`config.mk`:
```
export PLATFORM = ihp-sg13g2
export DESIGN_NAME = phys_bypass_scoreboard
export DESIGN_NICKNAME = d
export VERILOG_FILES = /design/src/rtl/phys_bypass_scoreboard.sv
export SDC_FILE = /design/constraint.sdc
export NUM_CORES = 1
export LEC_CHECK = 0
export ABC_AREA = 1
export BUFFER_PORTS_ARGS = -buffer_cell sg13g2_buf_2
export CAP_MARGIN = 15
export CORE_ASPECT_RATIO = 2
export CORE_MARGIN = 22
export CORE_UTILIZATION = 45
export DETAILED_ROUTE_END_ITERATION = 7
export MAX_ROUTING_LAYER = Metal4
export SETUP_SLACK_MARGIN = 0.1
export SKIP_LAST_GASP = 1
export SLEW_MARGIN = 25
export SYNTH_ARGS = -nofsm -noshare
export SYNTH_HDL_FRONTEND = slang
export SYNTH_SLANG_ARGS = --single-unit
```
`constraint.sdc`:
```
create_clock -name clk -period 2.3 [get_ports clk]
set_clock_uncertainty 0.1 [all_clocks]
set_input_delay 0.46 -clock clk [delete_from_list [all_inputs] [get_ports clk]]
set_output_delay 0.46 -clock clk [all_outputs]
set_load 0.1 [all_outputs]
```
`src/rtl/phys_bypass_scoreboard.sv`:
```
// -----------------------------------------------------------------------------
// phys_bypass_scoreboard
//
// Physical-register readiness scoreboard and operand bypass selector, placed
// between rename/issue and the EX operand muxes. It keeps one busy bit per
// physical tag and picks a forwarding source for each issuing operand. It
// raises issue_stall when an operand is neither in the PRF nor forwardable.
// A small stall monitor flags a pipeline stuck in stall for STALL_TIMEOUT
// consecutive cycles.
//
// Optional feature macro: BYPASS_PERF_CNT_EN adds the fwd_cnt and stall_cyc
// performance counters.
//
// Ports:
//   clk, rst        clock, asynchronous active-high reset
//   alloc_valid/tag rename allocates a destination (sets busy)
//   wb_valid/tag    PRF write (clears busy, also forwardable this cycle)
//   flush           clears every busy bit
//   byp_valid/tag/is_load  in-flight stages, index 0 youngest
//   src_valid/tag   issuing instruction's source operands
//   fwd_sel         per source: 0 PRF, k+1 stage k, NUM_BYP+1 writeback port
//   issue_stall     some valid source is unavailable
//   stall_timeout   sticky stuck-pipeline flag
//   fwd_cnt, stall_cyc  (BYPASS_PERF_CNT_EN only) performance counters
// -----------------------------------------------------------------------------
module phys_bypass_scoreboard #(
   parameter int PHYS_REGS     = 64,
   parameter int TAG_W         = $clog2(PHYS_REGS),
   parameter int NUM_SRC       = 2,
   parameter int NUM_BYP       = 2,
   parameter int STALL_TIMEOUT = 256,
   parameter int SEL_W         = $clog2(NUM_BYP + 2)
) (
   input  logic                       clk,
   input  logic                       rst,
   input  logic                       alloc_valid,
   input  logic [TAG_W-1:0]           alloc_tag,
   input  logic                       wb_valid,
   input  logic [TAG_W-1:0]           wb_tag,
   input  logic                       flush,
   input  logic [NUM_BYP-1:0]         byp_valid,
   input  logic [NUM_BYP*TAG_W-1:0]   byp_tag,
   input  logic [NUM_BYP-1:0]         byp_is_load,
   input  logic [NUM_SRC-1:0]         src_valid,
   input  logic [NUM_SRC*TAG_W-1:0]   src_tag,
   output logic [NUM_SRC*SEL_W-1:0]   fwd_sel,
   output logic                       issue_stall,
   output logic                       stall_timeout
`ifdef BYPASS_PERF_CNT_EN
   ,
   output logic [31:0]                fwd_cnt,
   output logic [31:0]                stall_cyc
`endif
);

   localparam int CNT_W = $clog2(STALL_TIMEOUT + 1);
   localparam logic [CNT_W-1:0] CNT_MAX = CNT_W'(STALL_TIMEOUT);

   localparam logic [0:0] S_IDLE     = 1'b0;
   localparam logic [0:0] S_STALLING = 1'b1;

   logic [PHYS_REGS-1:0] busy;
   logic [NUM_SRC-1:0]   unavail;
   logic [0:0]           state;
   logic [CNT_W-1:0]     stall_cnt;

   // ---------------------------------------------------------------------------
   // Busy table. Flush beats alloc; within a normal cycle the alloc write comes
   // after the wb clear so a same-tag alloc+wb leaves the bit set.
   // ---------------------------------------------------------------------------
   // NOTE: the busy table is a flop vector, not a RAM, so it can and must be
   // cleared by the asynchronous reset; non-blocking assignments keep the
   // ordered read-modify-write of individual bits race-free.
   always_ff @(posedge clk or posedge rst) begin
      if (rst) begin
         busy <= '0;
      end else if (flush) begin
         busy <= '0;
      end else begin
         if (wb_valid)
            busy[wb_tag] <= 1'b0;
         if (alloc_valid && (alloc_tag != '0))
            busy[alloc_tag] <= 1'b1;
      end
   end

   // ---------------------------------------------------------------------------
   // Per-source forwarding select. Stages are scanned oldest to youngest so
   // the youngest matching stage is the one that sticks.
   // ---------------------------------------------------------------------------
   // NOTE: every output of this block is given a default before the loop, so
   // no path leaves a value unassigned and no latch is inferred.
   always_comb begin
      logic [TAG_W-1:0] s_tag;
      logic             hit;
      logic             hit_load;
      logic [SEL_W-1:0] hit_sel;
      fwd_sel  = '0;
      unavail  = '0;
      s_tag    = '0;
      hit      = 1'b0;
      hit_load = 1'b0;
      hit_sel  = '0;
      for (int i = 0; i < NUM_SRC; i++) begin
         s_tag    = src_tag[i*TAG_W +: TAG_W];
         hit      = 1'b0;
         hit_load = 1'b0;
         hit_sel  = '0;
         for (int k = NUM_BYP - 1; k >= 0; k--) begin
            if (byp_valid[k] && (byp_tag[k*TAG_W +: TAG_W] == s_tag)) begin
               hit      = 1'b1;
               hit_load = byp_is_load[k];
               hit_sel  = SEL_W'(k + 1);
            end
         end
         if (!src_valid[i] || (s_tag == '0)) begin
            fwd_sel[i*SEL_W +: SEL_W] = '0;
         end else if (hit) begin
            // A load still in flight shadows any older stage with the same tag.
            if (hit_load)
               unavail[i] = 1'b1;
            else
               fwd_sel[i*SEL_W +: SEL_W] = hit_sel;
         end else if (wb_valid && (wb_tag == s_tag)) begin
            fwd_sel[i*SEL_W +: SEL_W] = SEL_W'(NUM_BYP + 1);
         end else if (busy[s_tag]) begin
            unavail[i] = 1'b1;
         end
      end
   end

   assign issue_stall = |unavail;

   // ---------------------------------------------------------------------------
   // Stall monitor. stall_cnt saturates at STALL_TIMEOUT; the flag is sticky
   // until reset and rises on the edge where the count reaches the limit.
   // ---------------------------------------------------------------------------
   always_ff @(posedge clk or posedge rst) begin
      if (rst) begin
         state         <= S_IDLE;
         stall_cnt     <= '0;
         stall_timeout <= 1'b0;
      end else begin
         case (state)
            S_IDLE: begin
               if (issue_stall) begin
                  state     <= S_STALLING;
                  stall_cnt <= CNT_W'(1);
               end
            end
            default: begin
               if (!issue_stall || flush) begin
                  state     <= S_IDLE;
                  stall_cnt <= '0;
               end else if (stall_cnt != CNT_MAX) begin
                  stall_cnt <= stall_cnt + CNT_W'(1);
                  if (stall_cnt + CNT_W'(1) == CNT_MAX)
                     stall_timeout <= 1'b1;
               end
            end
         endcase
      end
   end

`ifdef BYPASS_PERF_CNT_EN
   logic [31:0] fwd_inc;

   always_comb begin
      fwd_inc = '0;
      for (int i = 0; i < NUM_SRC; i++)
         if (fwd_sel[i*SEL_W +: SEL_W] != '0)
            fwd_inc = fwd_inc + 32'd1;
   end

   always_ff @(posedge clk or posedge rst) begin
      if (rst) begin
         fwd_cnt   <= '0;
         stall_cyc <= '0;
      end else begin
         fwd_cnt <= fwd_cnt + fwd_inc;
         if (issue_stall)
            stall_cyc <= stall_cyc + 32'd1;
      end
   end
`endif

endmodule

```
# [Yosys cells after proc, flatten, opt, wreduce, memory -nomap -nowiden]
# Cells that the tools add are included.
[word_totals] ff_bits=75 input_bits=47 out_inout_bits=6 elab_cells=95
[op_classes] n_addsub=1 magnitude_cmp=6 n_eq_ne=9 mux=49 n_bitwise=4 reduce_logical=22
[ops] op="$mux W64" count=4
[ops] op="$and A64 B64 Y64" count=1
[ops] op="$not A64 Y64" count=1
[ops] op="$or A64 B64 Y64" count=1
[ops] op="$eq A6 B6 Y1" count=6
[ops] op="$mux W9" count=4
[ops] op="$lt A6 B7 Y1 const B" count=4
[ops] op="$mux W1" count=25
[ops] op="$mux W2" count=12
[ops] op="$bmux W1 S6" count=2
[ops] op="$demux W1 S6" count=2
[ops] op="$ge A6 B1 Y1 const B" count=2
[ops] op="$logic_not A6 Y1" count=2
[ops] op="$add A9 B1 Y9 const B" count=1
[ops] op="$eq A9 B9 Y1 const B" count=1
[ops] op="$logic_and A1 B1 Y1" count=9
[ops] op="$ne A9 B9 Y1 const B" count=1
[ops] op="$reduce_bool A6 Y1" count=1
[ops] op="$reduce_and A4 Y1" count=1
[ops] op="$logic_not A1 Y1" count=3
[ops] op="$logic_or A1 B1 Y1" count=3
[ops] op="$ne A3 B1 Y1 const B" count=1
[ops] op="$reduce_and A2 Y1" count=1
[ops] op="$reduce_bool A2 Y1" count=1
[ops] op="2 further kinds" count=2

# [Longest topological paths before layout]
# Gate-level depths: netlist of run 1.
[logic_depth] depth_word=12 mapped_depth=19

# [Worst setup path before layout of run 1]
# No wires, ideal clock.
[synth_timing] path_kind="input-to-output" from="input port src_tag[5]" to="output port fwd_sel[1]" arrival_ps=1952 slack_ps=-212 stages=6 n_path_buf=1 path_cell_list="buf_4 -> xor2_1 -> nor4_2 -> nand3_1 -> nor2b_1 -> nor3_1"
[synth_between] elab_chain_cells=7 elab_cells_between_ends=18
[synth_lines] item="start, declared" line_no="45" rtl="input logic [NUM_SRC*TAG_W-1:0] src_tag,"
[synth_lines] item="$eq A6 B6 Y1" line_no="110" rtl="if (byp_valid[k] && (byp_tag[k*TAG_W +: TAG_W] == s_tag)) begin"
[synth_lines] item="$logic_and A1 B1 Y1" line_no="110"
[synth_lines] item="$mux W2 or $mux W1 (tied branches) (2 in series)" line_no="110"
[synth_lines] item="$mux W2" line_no="120" rtl="if (hit_load)"
[synth_lines] item="$mux W2" line_no="118" rtl="end else if (hit) begin"
[synth_lines] item="$mux W2 *" line_no="116" rtl="if (!src_valid[i] || (s_tag == '0)) begin"
[synth_lines] item="end, declared" line_no="46" rtl="output logic [NUM_SRC*SEL_W-1:0] fwd_sel,"
# Mark *: on every way between the ends. The rest lies on a longest branch, timed or not.

# [Final worst setup path of run 1]
[layout_timing] from="input port src_tag[0]" to="output port issue_stall"
[layout_between] elab_chain_cells=8 elab_cells_between_ends=20
[layout_lines] item="parallel branches: the longest is 6 deep, another holds $bmux W1 S6"
[layout_lines] item="$mux W1 *" line_no="116"
[layout_lines] item="$reduce_or A2 Y1 *" line_no="132" rtl="assign issue_stall = |unavail;"
[layout_lines] item="end, declared" line_no="47" rtl="output logic issue_stall,"
# Every way passes the cells marked *. The select of a mux whose other input is x is not followed.

==> results of run 1 <==
-- report_power, final --
part	total (uW)	switching, uW	internal [uW]
combinational	461	282	179
clock	1500	449	1050
sequential	1800	7.84	1790
-- flip-flops by register name (all words and copies together), names as in the netlist --
register,count
busy,64
stall_cnt,9
stall_timeout,1
state,1
-- cell type report --
| type | count | area (sq um) | share of cell area |
|---|---|---|---|
| repair buffers | 143 | 1805 | 0.1413 |
| inverters | 97 | 609.6 | 0.04773 |
| clock buffers | 25 | 763.9 | 0.05980 |
| clock inverters | 5 | 27.22 | 0.002131 |
| multi-input cells | 672 | 5893 | 0.4614 |
| flip-flops and latches | 75 | 3674 | 0.2876 |
-- what timing repair did --
action                                  in CTS  in global routing
resized for setup                           12                 33
pin swaps                                    4                 18
endpoints found under the setup margin       1                  3
hold buffers                                 0                  0
setup buffers                                1                  1
-- cells in the mapped netlist, drive strengths merged --
master    n
and2      4
o21ai    72
nand2   234
dfrbpq   75
nor2     79
a22oi    20
nand3b    4
nor4      8
nand2b   30
nand3    72
xnor2     6
nor3     29
inv      97
a21oi    77
buf      57
a21o      2
nor2b    11
nand4    14
xor2     10
-- metal layers --
| metal | share of wire | track usage | vias up |
|---|---|---|---|
| Metal4 | 0.089 | 0.01447 | 0 |
| Metal2 | 0.54 | 0.2712 | 3027 |
| Metal1 | - | - | 3223 |
| Metal3 | 0.37 | 0.1187 | 275 |
| Metal5 | 0 | - | - |
-- logic make-up (layout without fill, tap and decap cells) --
| logic type | Yosys count | after routing | share of synthesized area |
|---|---|---|---|
| AOI/OAI and AO/OA | 171 | 171 | 0.1480 |
| buffers and inverters | 154 | 270 | 0.1233 |
| and+or+nand+nor | 485 | 485 | 0.3659 |
| DFF | 75 | 75 | 0.3412 |
| xor gates and xnor gates | 16 | 16 | 0.02156 |
-- per-stage QoR --
step,hold slack (ps),total power [uW]
global placement,171.9,2236
floorplan,160.0,2086
CTS,185.1,3733
global route,197.4,3857
detailed placement,178.1,2238
finish,181.9,3756
-- critical path, stage by stage --
cell      delay, ps
buf_4           110
inv_8            50
buf_2           120
nand3_1          60
nand2_1          90
a21oi_1         100
nand2b_1         90
nand2_1          60
nand3_1          70
nand3_1          50
nand2_1          60
nand2_2          60
nand2_2          90
buf_16          110
-- final timing paths --
path                       slack, ps                   endpoint
max                              160                issue_stall
min                              180  stall_timeout$_DFFE_PP0P_
max reg2reg                      520   stall_cnt[3]$_DFFE_PP0P_
min reg2reg                      180  stall_timeout$_DFFE_PP0P_
max in group asynchronous       1110         busy[48]$_DFF_PP0_
min in group asynchronous        540         busy[31]$_DFF_PP0_
==> run summary, run 1 <==
The run finished with clean final reports. The post-synthesis sequential element count came out at 75. The global placer's final weighted congestion is 0.6472.

The share of layout cells above drive strength 1 came out at 0.1554. The initial antenna violation count came out at 0. The worst slack at placement came out at 40.51 ps. The slew at the pin closest to its max-slew limit is 664.2 ps. The Metal3 wirelength from detailed routing came out at 10.36 mm. The number of remaining DRC errors is 0. The largest total area in the synthesized netlist belongs to dfrbpq_1. The count of cell types in the netlist is 30.

The number of max-cap violations is 0. The synthesized netlist net count is 948. The setup TNS after final layout is 0 ps. In this run the count of I/O pins placed on the die edge is 53. In the post-synthesis netlist, the biggest area contributors are dfrbpq_1, nand2_1, a21oi_1. The instance count after placement with tap cells included is 985. After synthesis, the mean cell area works out to 11.95 sq um. The end-of-flow core utilization came out at 0.5441. The overflow left after global routing came out at 0.

The clock tree from TritonCTS is built. The post-route minimum period is 2135 ps. The total count of max-transition violations in the final report is 0. The DRC violation total after the first TritonRoute iteration came out at 497.

The buffer depth of the longest clock path is 3. The final worst setup slack came out at 164.5 ps. The maximum number of pins on one net before global-route repair came out at 9. The number of buffer cells added on primary ports is 52. The routed via count divided by cell count came out at 6.416. The leading cell type in the layout, fill and taps excluded is nand2_1. The share of the clock period used by the worst path after layout is 0.9285. The number of max-fanout violations in the final report came to 0. The starting density of the core came out at 0.4588. The net count of the finished layout is 1061. The max-slew headroom at the worst pin is 0.7351. Timing would allow up to 0.4683 GHz. The height of the die came out at 262.8 um. The via count of the first global-routing pass came to 6136.

The detailed router put a total of 15.38 mm of wire on Metal2. The number of tapcells is 0. The top fanout value on the critical path is 8.

The finished cells cover 12770 sq um. The layout has 1441 filler cells. The antenna diode instance count is 0. The standard-cell row count came out at 57. In this run the worst hold path is classified as reg2reg. The setup-violating endpoint count in the final report came out at 0. The worst setup path is captured at an output pin. The startpoint type of the worst setup path is an input port.

Tracing the worst setup path back leads to its startpoint at src_tag[0]. The sink count of the clock tree came out at 75. The worst path arrival time came out at 1580 ps. The analysis attributes to cell leakage a power of 0.7275 uW. The number of cells produced by synthesis came out at 901. The count of final hold-check violations is 0. The clock insertion delay at the later pin of the skew report is 280 ps. The top-area cell type share of the netlist area came out at 0.3412. The worst-case IR drop observed on VDD is 4143 uV. The area growth from synthesis to layout is 18.60%. The number of nets with antenna violations after detailed routing came out at 0. The register clock-pin slew on the reported worst setup and hold paths came out at 20 ps. The half-perimeter wire length of the detailed placement result came out at 23.05 mm. The area of the core region is 23480 sq um.

The wire length on Metal4 is 2.526 mm. The total clock buffers created by CTS is 25. The warning count from the yosys run came out at 1. For this design the ratio of total power to cell area is 294.0 nW/um^2.

The number of iterations in the first detailed-routing pass is 4. The placed standard-cell area came out at 11640 sq um. The data required time at the worst endpoint came out at 1740 ps.

The aggregate global-route resource usage came out at 0.1332. The total die area is 40310 sq um. The worst hold path begins at stall_timeout$_DFFE_PP0P_. The share of the yosys chip area belonging to registers came out at 0.3412. The H-tree level count is 4. After detailed routing, the total wire length is 28.26 mm. Along the worst hold path, the cell count comes to 1.

Dividing the detail-routed wire length by the instance count gives 27.79 um. The horizontal extent of the die came out at 153.4 um. The final route contains 6525 vias. By startpoint and endpoint, the worst setup path is classified as in2out. The first global-routing pass estimated 42.83 mm of wire.

The startpoint identified for the worst register-to-register timing path is busy[39]$_DFF_PP0_. In this run the clock root is driven by a buf_8. Setup repair after global routing could not meet its margin everywhere. In the layout the commonest cells are nand2_1, inv_1, dfrbpq_1.

The worst-case reg-to-reg path depth came out at 17. The netlist area before placement is 10770 sq um. The final standard cell count with taps included and fillers excluded is 1017.
(Power assumes the default switching activity.)
==> run 2, diff against run 1 <==
==> constraint.sdc (replaced) <==
create_clock -name clk -period 2.55 [get_ports clk]
set_clock_uncertainty 0.1 [all_clocks]
set_input_delay 0.51 -clock clk [delete_from_list [all_inputs] [get_ports clk]]
set_output_delay 0.51 -clock clk [all_outputs]
set_load 0.1 [all_outputs]
==> run summary, run 2 (same netlist as run 1, synthesis figures left out) <==
The flow ran to the end, and the final reports show no timing, DRC or antenna violations. The aggregate global-route resource usage came out at 0.1334 (+0.0001374). The horizontal extent of the die came to 153.4 um (unchanged). The maximum vdd drop is 4613 uV (+11%). The number of iterations in the first detailed-routing pass came out at 5 (+1). The total count of max-transition violations in the final report was 0 (unchanged). The first-pass GRT wire length came out at 42.71 mm (-0.28%). The end-of-flow core utilization is 0.5254 (-0.01870).

The total buffers and inverters traversed by the critical path was 4 (unchanged). The boundary pin count is 53 (unchanged). The DRC violation total after the first TritonRoute iteration came out at 517 (+4.0%). The half-perimeter wire length of the detailed placement result came out at 23.17 mm (+0.52%). The starting density of the core came out at 0.4588 (unchanged).

The path class of the lowest-slack min-delay path is reg2reg. The leakage power is 0.7435 uW (+2.2%). The number of instances on the worst hold path is 2 (+1). The worst reg-to-reg setup slack was 750 ps (+230 ps). The data required time at the worst endpoint is 1940 ps (+200 ps). The share of layout cells above drive strength 1 came out at 0.1250 (-0.03036). The post-route total power is 3369 uW (-10%). The buffer depth of the longest clock path came out at 3 (unchanged).

The slew at the pin closest to its max-slew limit came out at 621.6 ps (-42.60 ps). CTS placed an instance of buf_8 at the clock tree root. The number of max-fanout violations in the final report is 0 (unchanged). The library cell used most frequently in the layout, excluding fill and tap cells, is nand2_1.

The via count of the first global-routing pass is 6074 (-1.0%). The setup-violating endpoint count in the final report came to 0 (unchanged). The largest stage delay on the critical path came out at 190 ps (+70 ps). The critical path start-end classification is in2out. The worst setup path is launched from an input port.

The number of vias after detailed routing is 6481 (-0.67%). The total clock buffers created by CTS is 25 (unchanged). The routed via count divided by cell count was 6.430 (+0.21%). The endpoint of the worst register-to-register path is stall_cnt[1]$_DFFE_PP0P_. The count of final hold-check violations is 0 (unchanged). The register clock-pin slew on the reported worst setup and hold paths is 30 ps (about the same). The top fanout value on the critical path is 8 (unchanged). The number of buffer cells added on primary ports is 52 (unchanged).

For hold timing, the worst endpoint is stall_cnt[4]$_DFFE_PP0P_. The final standard cell count with taps included and fillers excluded came to 1008 (-0.88%). The antenna diode instance count came out at 0 (unchanged). The number of tapcells was 0 (unchanged). The area of the core region is 23480 sq um (unchanged). The instance count after placement with tap cells included came out at 974 (-1.1%). The signal on the critical path passes through buf_2 > buf_2 > xnor2_1 > nand4_1 > nor4_2 > buf_1 > nand2_1 > a21oi_1 > buf_16. The family with the most delay on the worst path is buffers and inverters.

The largest register by flop count is busy. The clock insertion delay at the later pin of the skew report is 280 ps (about the same). The cell with the biggest individual delay on the critical path is a21oi_1.

The max-slew headroom at the worst pin is 0.7521 (+0.01699). The initial antenna violation count is 0 (unchanged). The height of the die was 262.8 um (unchanged). The worst path arrival time came out at 1740 ps (+160 ps). The standard-cell row count came to 57 (unchanged). The placed standard-cell area came out at 11430 sq um (-1.9%). TritonCTS built the clock tree. Of the available clock period, the critical path in the final layout requires 0.9234. The maximum number of pins on one net before global-route repair is 9 (unchanged). The top achievable clock speed is 0.4247 GHz. The number of nets in the final layout came to 1052 (-0.85%).

The wire length on Metal4 came out at 2.832 mm (+12%). The number of remaining DRC errors is 0 (unchanged). The post-detailed-routing wire length came out at 28.28 mm (about the same).

After layout, the minimum clock period comes to 2355 ps. The overflow left after global routing is 0 (unchanged). The worst-case reg-to-reg path depth is 17 (unchanged). The setup TNS after final layout is 0 ps (unchanged). Setup repair after global routing left no endpoint under its margin. The post-route standard cell area excluding fillers came out at 12330 sq um (-3.4%). The library cells used most frequently in the layout, excluding fill and tap cells, are nand2_1, inv_1, a21oi_1. The most common cell type on the critical path is buf_2. The sink count of the clock tree came out at 75 (unchanged).

The worst hold path begins at stall_cnt[4]$_DFFE_PP0P_. The reg-to-reg startpoint is busy[39]$_DFF_PP0_. The number of max-cap violations came to 0 (unchanged).

The Metal2 layer wirelength in the final routing was 15.09 mm (-1.9%). The number of flip-flops under the largest register name came out at 64 (unchanged). The number of hold buffers added after cts is 0 (unchanged). The relative area change from synthesis to final layout is 14.52%. The total die area is 40310 sq um (unchanged). The kind of end point of the critical path is an output pin. The global placer's final weighted congestion is 0.6535 (+0.97%). The routed length per instance came to 28.05 um (+0.95%). In the final layout, the registers with the most flip-flops are busy x64, stall_cnt x9.

The H-tree level count is 4 (unchanged). The Metal3 wirelength from detailed routing was 10.36 mm (about the same). The cell area power density is 273.2 nW/um^2 (-7.1%). The number of nets with antenna violations after detailed routing came out at 0 (unchanged).
[run 2: changes by cell type in the layout (fill, tap and decap cells not counted), moves of 2 or more]
cell	before	now
inv_1	90	92
a21oi_1	74	77
buf_4	12	6
a21oi_2	3	0
nand2_1	219	228
inv_2	8	6
buf_2	51	57
nand2_2	15	6
nor2_2	7	4
buf_16	17	15
buf_1	56	60
buf_8	32	21
nor2_1	72	75
[run 2: worst max-delay path by stage]
stage,start,to,slack [ps],cells past startpoint
6_report,src_tag[7],fwd_sel[2],200,9
5_1_grt,src_tag[0],issue_stall,100,14
4_1_cts,src_tag[6],issue_stall,110,13
3_5_place_dp,src_tag[6],issue_stall,110,15
3_3_place_gp,src_tag[6],issue_stall,110,15
2_1_floorplan,wb_tag[2],fwd_sel[0],220,8
[run 2: worst min-delay path: stages (launching register included)]
cell	delay [ps]
dfrbpq_1	170
nand2_1	40
nand2_1	40
[run 2: layout make-up]
class | count | area [sq um]
timing repair buffer | 134 | 1452
sequential | 75 | 3674
multi-input combinational | 672 | 5819
clock inverter | 5 | 27.22
clock buffer | 25 | 763.9
fill | 1476 | 11140
inverter | 97 | 598.8
[run 2: through the flow]
| step | hold slack, ps | worst slack (ps) |
|---|---|---|
| after floorplan | 160.0 | 223.0 |
| after global placement | 176.9 | 106.9 |
| after detailed placement | 178.4 | 109.5 |
| after CTS | 186.3 | 106.3 |
| after global routing | 198.2 | 104.1 |
| final | 184.3 | 195.4 |
[run 2: timing repair]
action	in CTS	in global routing
setup buffers	0	4
gates resized for setup	0	13
endpoints found under the setup margin	0	2
[run 2: layer usage]
layer	global-route usage	share of wire	vias to the layer above
Metal1	-	-	3210
Metal2	0.2748	0.53	2995
Metal3	0.1170	0.37	276
Metal4	0.01344	0.10	0
Metal5	-	0	-
[run 2: report_power, final]
part | switching (uW) | total, uW | internal, uW
Combinational | 248 | 385 | 137
Clock | 417 | 1360 | 947
Sequential | 6.73 | 1620 | 1610
Total | 672 | 3370 | 2700
==> run 3, diff against run 2 <==
--- a/config.mk
+++ b/config.mk
@@ -5,14 +5,17 @@
 export SDC_FILE = /design/constraint.sdc
 export NUM_CORES = 1
 export LEC_CHECK = 0
-export ABC_AREA = 1
+export ABC_AREA = 0
 export BUFFER_PORTS_ARGS = -buffer_cell sg13g2_buf_2
 export CAP_MARGIN = 15
+export CELL_PAD_IN_SITES_DETAIL_PLACEMENT = 0
+export CELL_PAD_IN_SITES_GLOBAL_PLACEMENT = 1
 export CORE_ASPECT_RATIO = 2
 export CORE_MARGIN = 22
 export CORE_UTILIZATION = 45
 export DETAILED_ROUTE_END_ITERATION = 7
 export MAX_ROUTING_LAYER = Metal4
+export PLACE_DENSITY_LB_ADDON = 0.1
 export SETUP_SLACK_MARGIN = 0.1
 export SKIP_LAST_GASP = 1
 export SLEW_MARGIN = 25
==> run summary, run 3 <==
The first-pass GRT wire length is 38.51 mm (-9.8%). The post-synthesis sequential element count is 75 (unchanged). The number of instances on the worst hold path is 1 (-1). Traced cell by cell, the critical path runs through buf_2 > xnor2_1 > and4_1 > nand4_1 > nand4_1 > o21ai_1 > or2_1 > a221oi_1 > inv_2 > buf_16. The number of nets in the final layout came out at 753 (-28%). Sorting the synthesized cells by how often they occur yields nor2_1, nand2_1, a22oi_1, dfrbpq_1, mux4_1. The number of flip-flops under the largest register name came to 64 (unchanged). The boundary pin count is 53 (unchanged).

The area of the core region came out at 21750 sq um (-7.3%). The count of cell types in the netlist came to 33 (+10%). The count of final hold-check violations is 0 (unchanged). The aggregate global-route resource usage came out at 0.1317 (-0.001709). The end-of-flow core utilization is 0.5390 (+0.01365). The post-detailed-routing wire length is 26.73 mm (-5.5%). The overflow left after global routing is 0 (unchanged). The worst slack at placement came out at -31.31 ps (-140.8 ps).

Setup repair after global routing left no endpoint under its margin. The setup-violating endpoint count in the final report is 0 (unchanged). The maximum number of pins on one net before global-route repair is 17 (+8).

The top-area cell type share of the netlist area came out at 0.3696 (+0.02847). The number of remaining DRC errors is 0 (unchanged). The tightest min-delay check is of the reg2reg type. The routed length per instance is 37.70 um (+34%).

The largest stage delay on the critical path is 220 ps (+30 ps). The H-tree level count was 4 (unchanged). The number of fillers in the final layout came out at 1211 (-18%).

The number of buffer cells added on primary ports is 52 (unchanged). The worst reg-to-reg setup slack came out at 680 ps (-70 ps). The mean instance size in the synthesized netlist is 16.17 sq um (+35%).

The register clock-pin slew on the reported worst setup and hold paths came to 30 ps (about the same). The setup TNS after final layout came out at 0 ps (unchanged). The post-route minimum period is 2377 ps (+22.20 ps). In this run the most critical hold path is launched from stall_timeout$_DFFE_PP0P_. The register with the most flip-flops in the final layout is busy. The checks that failed: max-fanout violations.

The via count of the first global-routing pass was 4875 (-20%). The starting density of the core came out at 0.4570 (-0.001721). In this run the clock root is driven by a buf_8. The sink count of the clock tree came out at 75 (unchanged).

The share of layout cells above drive strength 1 was 0.1509 (+0.02592). The total count of max-transition violations in the final report is 0 (unchanged). The total clock buffers created by CTS is 17 (-32%). Summed over all instances, the cell type with the most area after synthesis is dfrbpq_1. The final worst setup slack is 173.2 ps (-22.20 ps). The horizontal extent of the die came out at 149.1 um (-2.8%). The buffer depth of the longest clock path came out at 2 (-1). The worst setup path is of the in2out kind. The minimum hold slack is 206.4 ps (+22.17 ps). The share of the clock period used by the worst path after layout came out at 0.9321 (+0.008707).

Sorting the synthesized cells by area gives the leading types as dfrbpq_1, mux4_1, a22oi_1. The final standard cell count with taps included and fillers excluded is 709 (-30%). The number of vias after detailed routing is 5400 (-17%). The worst-case reg-to-reg path depth came to 11 (-6). The most used flip-flop cell after synthesis is dfrbpq_1. The share of the yosys chip area belonging to registers was 0.3696 (+0.02847).

The warning count from the yosys run came out at 1 (unchanged). The standard-cell row count is 55 (-3.5%). The cell area power density was 285.2 nW/um^2 (+4.4%). The number of max-cap violations is 0 (unchanged).

The leakage power is 0.7017 uW (-5.6%). The reg-to-reg startpoint is busy[63]$_DFF_PP0_. The number of nets with antenna violations after detailed routing is 0 (unchanged). The total die area is 37900 sq um (-6.0%). The number of max-fanout violations in the final report is 1 (+1). The height of the die is 254.2 um (-3.3%). STA classifies the critical path startpoint as an input port. The maximum vdd drop came out at 4186 uV (-9.3%). The slew at the pin closest to its max-slew limit came out at 623.5 ps (+1.969 ps).

The instance count after placement with tap cells included came out at 671 (-31%). The global placer's final weighted congestion came out at 0.6650 (+1.8%). The top achievable clock speed is 0.4207 GHz (-0.93%). The synthesized netlist net count came out at 662 (-30%). The worst path arrival time was 1770 ps (+30 ps). The flow ran to the end, but the final reports show violations. In the layout the commonest cells are nor2_1, nand2_1, a22oi_1. The max-slew headroom at the worst pin is 0.7513 (-0.0007850). By instance count, the leading cell after synthesis is nor2_1. The number of tapcells is 0 (unchanged). Among all stages on the critical path, the largest delay is contributed by a221oi_1. The endpoint of the worst register-to-register path is stall_cnt[2]$_DFFE_PP0P_. In this design, the critical path's most frequently occurring cell is nand4_1. The clock insertion delay at the later pin of the skew report is 300 ps (+20 ps). The worst setup path is captured at an output pin. The DRC violation total after the first TritonRoute iteration came to 419 (-19%). The netlist area before placement is 9943 sq um (-7.7%). The antenna diode instance count is 0 (unchanged). The capture endpoint of the worst hold path is stall_timeout$_DFFE_PP0P_. TritonCTS built the clock tree. The routed via count divided by cell count is 7.616 (+18%). The half-perimeter wire length of the detailed placement result came out at 21.39 mm (-7.7%). In the final layout, the registers with the most flip-flops are busy x64, stall_cnt x9. The relative area change from synthesis to final layout came out at 17.94%. The leading cell type in the layout, fill and taps excluded is nor2_1.

The number of iterations in the first detailed-routing pass is 5 (unchanged). The number of cells produced by synthesis came to 615 (-32%). The number of hold buffers added after cts is 0 (unchanged). The data required time at the worst endpoint is 1940 ps (about the same).

The initial antenna violation count came out at 0 (unchanged). The top fanout value on the critical path came to 7 (-1).
-- run 3: changes by cell type in the layout (fill, tap and decap cells not counted), sizes merged, moves of 24 or more --
cell	previous run	this run
nand2	234	85
a21oi	77	9
inv	102	22
o21ai	72	6
a22oi	20	77
mux2	0	24
mux4	0	27
nand3	72	5
-- run 3: report_power, final --
part	internal [uW]	switching, uW	total (uW)
Combinational	176	188	364
Sequential	1610	12.2	1620
Clock	944	411	1360
Total	2730	611	3340
-- run 3: metrics by stage --
step                      power, uW  cell area, sq um
after floorplan                1878              9956
after global placement         1962             10430
after detailed placement       1966             10430
after CTS                      3330             11370
after global routing           3418             11730
final                          3344             11730
-- run 3: worst max path at each step --
stage	cells after the start	from	slack, ps	end
after global placement	11	src_tag[6]	4	issue_stall
final	10	wb_tag[4]	170	issue_stall
after CTS	11	src_tag[10]	110	issue_stall
after global routing	10	wb_tag[4]	90	issue_stall
after detailed placement	11	src_tag[6]	-30	issue_stall
after floorplan	7	src_tag[2]	120	fwd_sel[1]
-- run 3: what timing repair did --
| item | CTS | global route |
|---|---|---|
| setup buffers | 7 | 9 |
| setup endpoints to repair | 1 | 4 |
| cloned | 0 | 0 |
| pin swaps | 6 | 17 |
| resized for setup | 16 | 31 |
-- run 3: critical path: cells and delay by family --
kind	cells	cell delay, ps
AOI/OAI and AO/OA	2	300
xor gates and xnor gates	1	120
buffers and inverters	3	310
and+or+nand+nor	4	540
-- run 3: cells by family after synthesis --
logic type,synth area share
flops,0.3696
buf+inv,0.07575
mux,0.1473
simple gates,0.2411
compound gates,0.1121
xor+xnor,0.05403
-- run 3: area by class of cell --
type | instances | area [sq um] | area share
Clock buffer | 17 | 749.3 | 0.06390
Clock inverter | 5 | 27.22 | 0.002321
Inverter | 17 | 94.35 | 0.008046
Multi-Input combinational cell | 476 | 5617 | 0.4790
Sequential cell | 75 | 3674 | 0.3133
Timing Repair Buffer | 119 | 1564 | 0.1334
-- run 3: layer usage --
metal / routed length [um] / track usage
Metal2: 14290 / 0.2688
Metal3: 9803 / 0.1152
Metal4: 2635 / 0.01552
Metal5: 0 / -
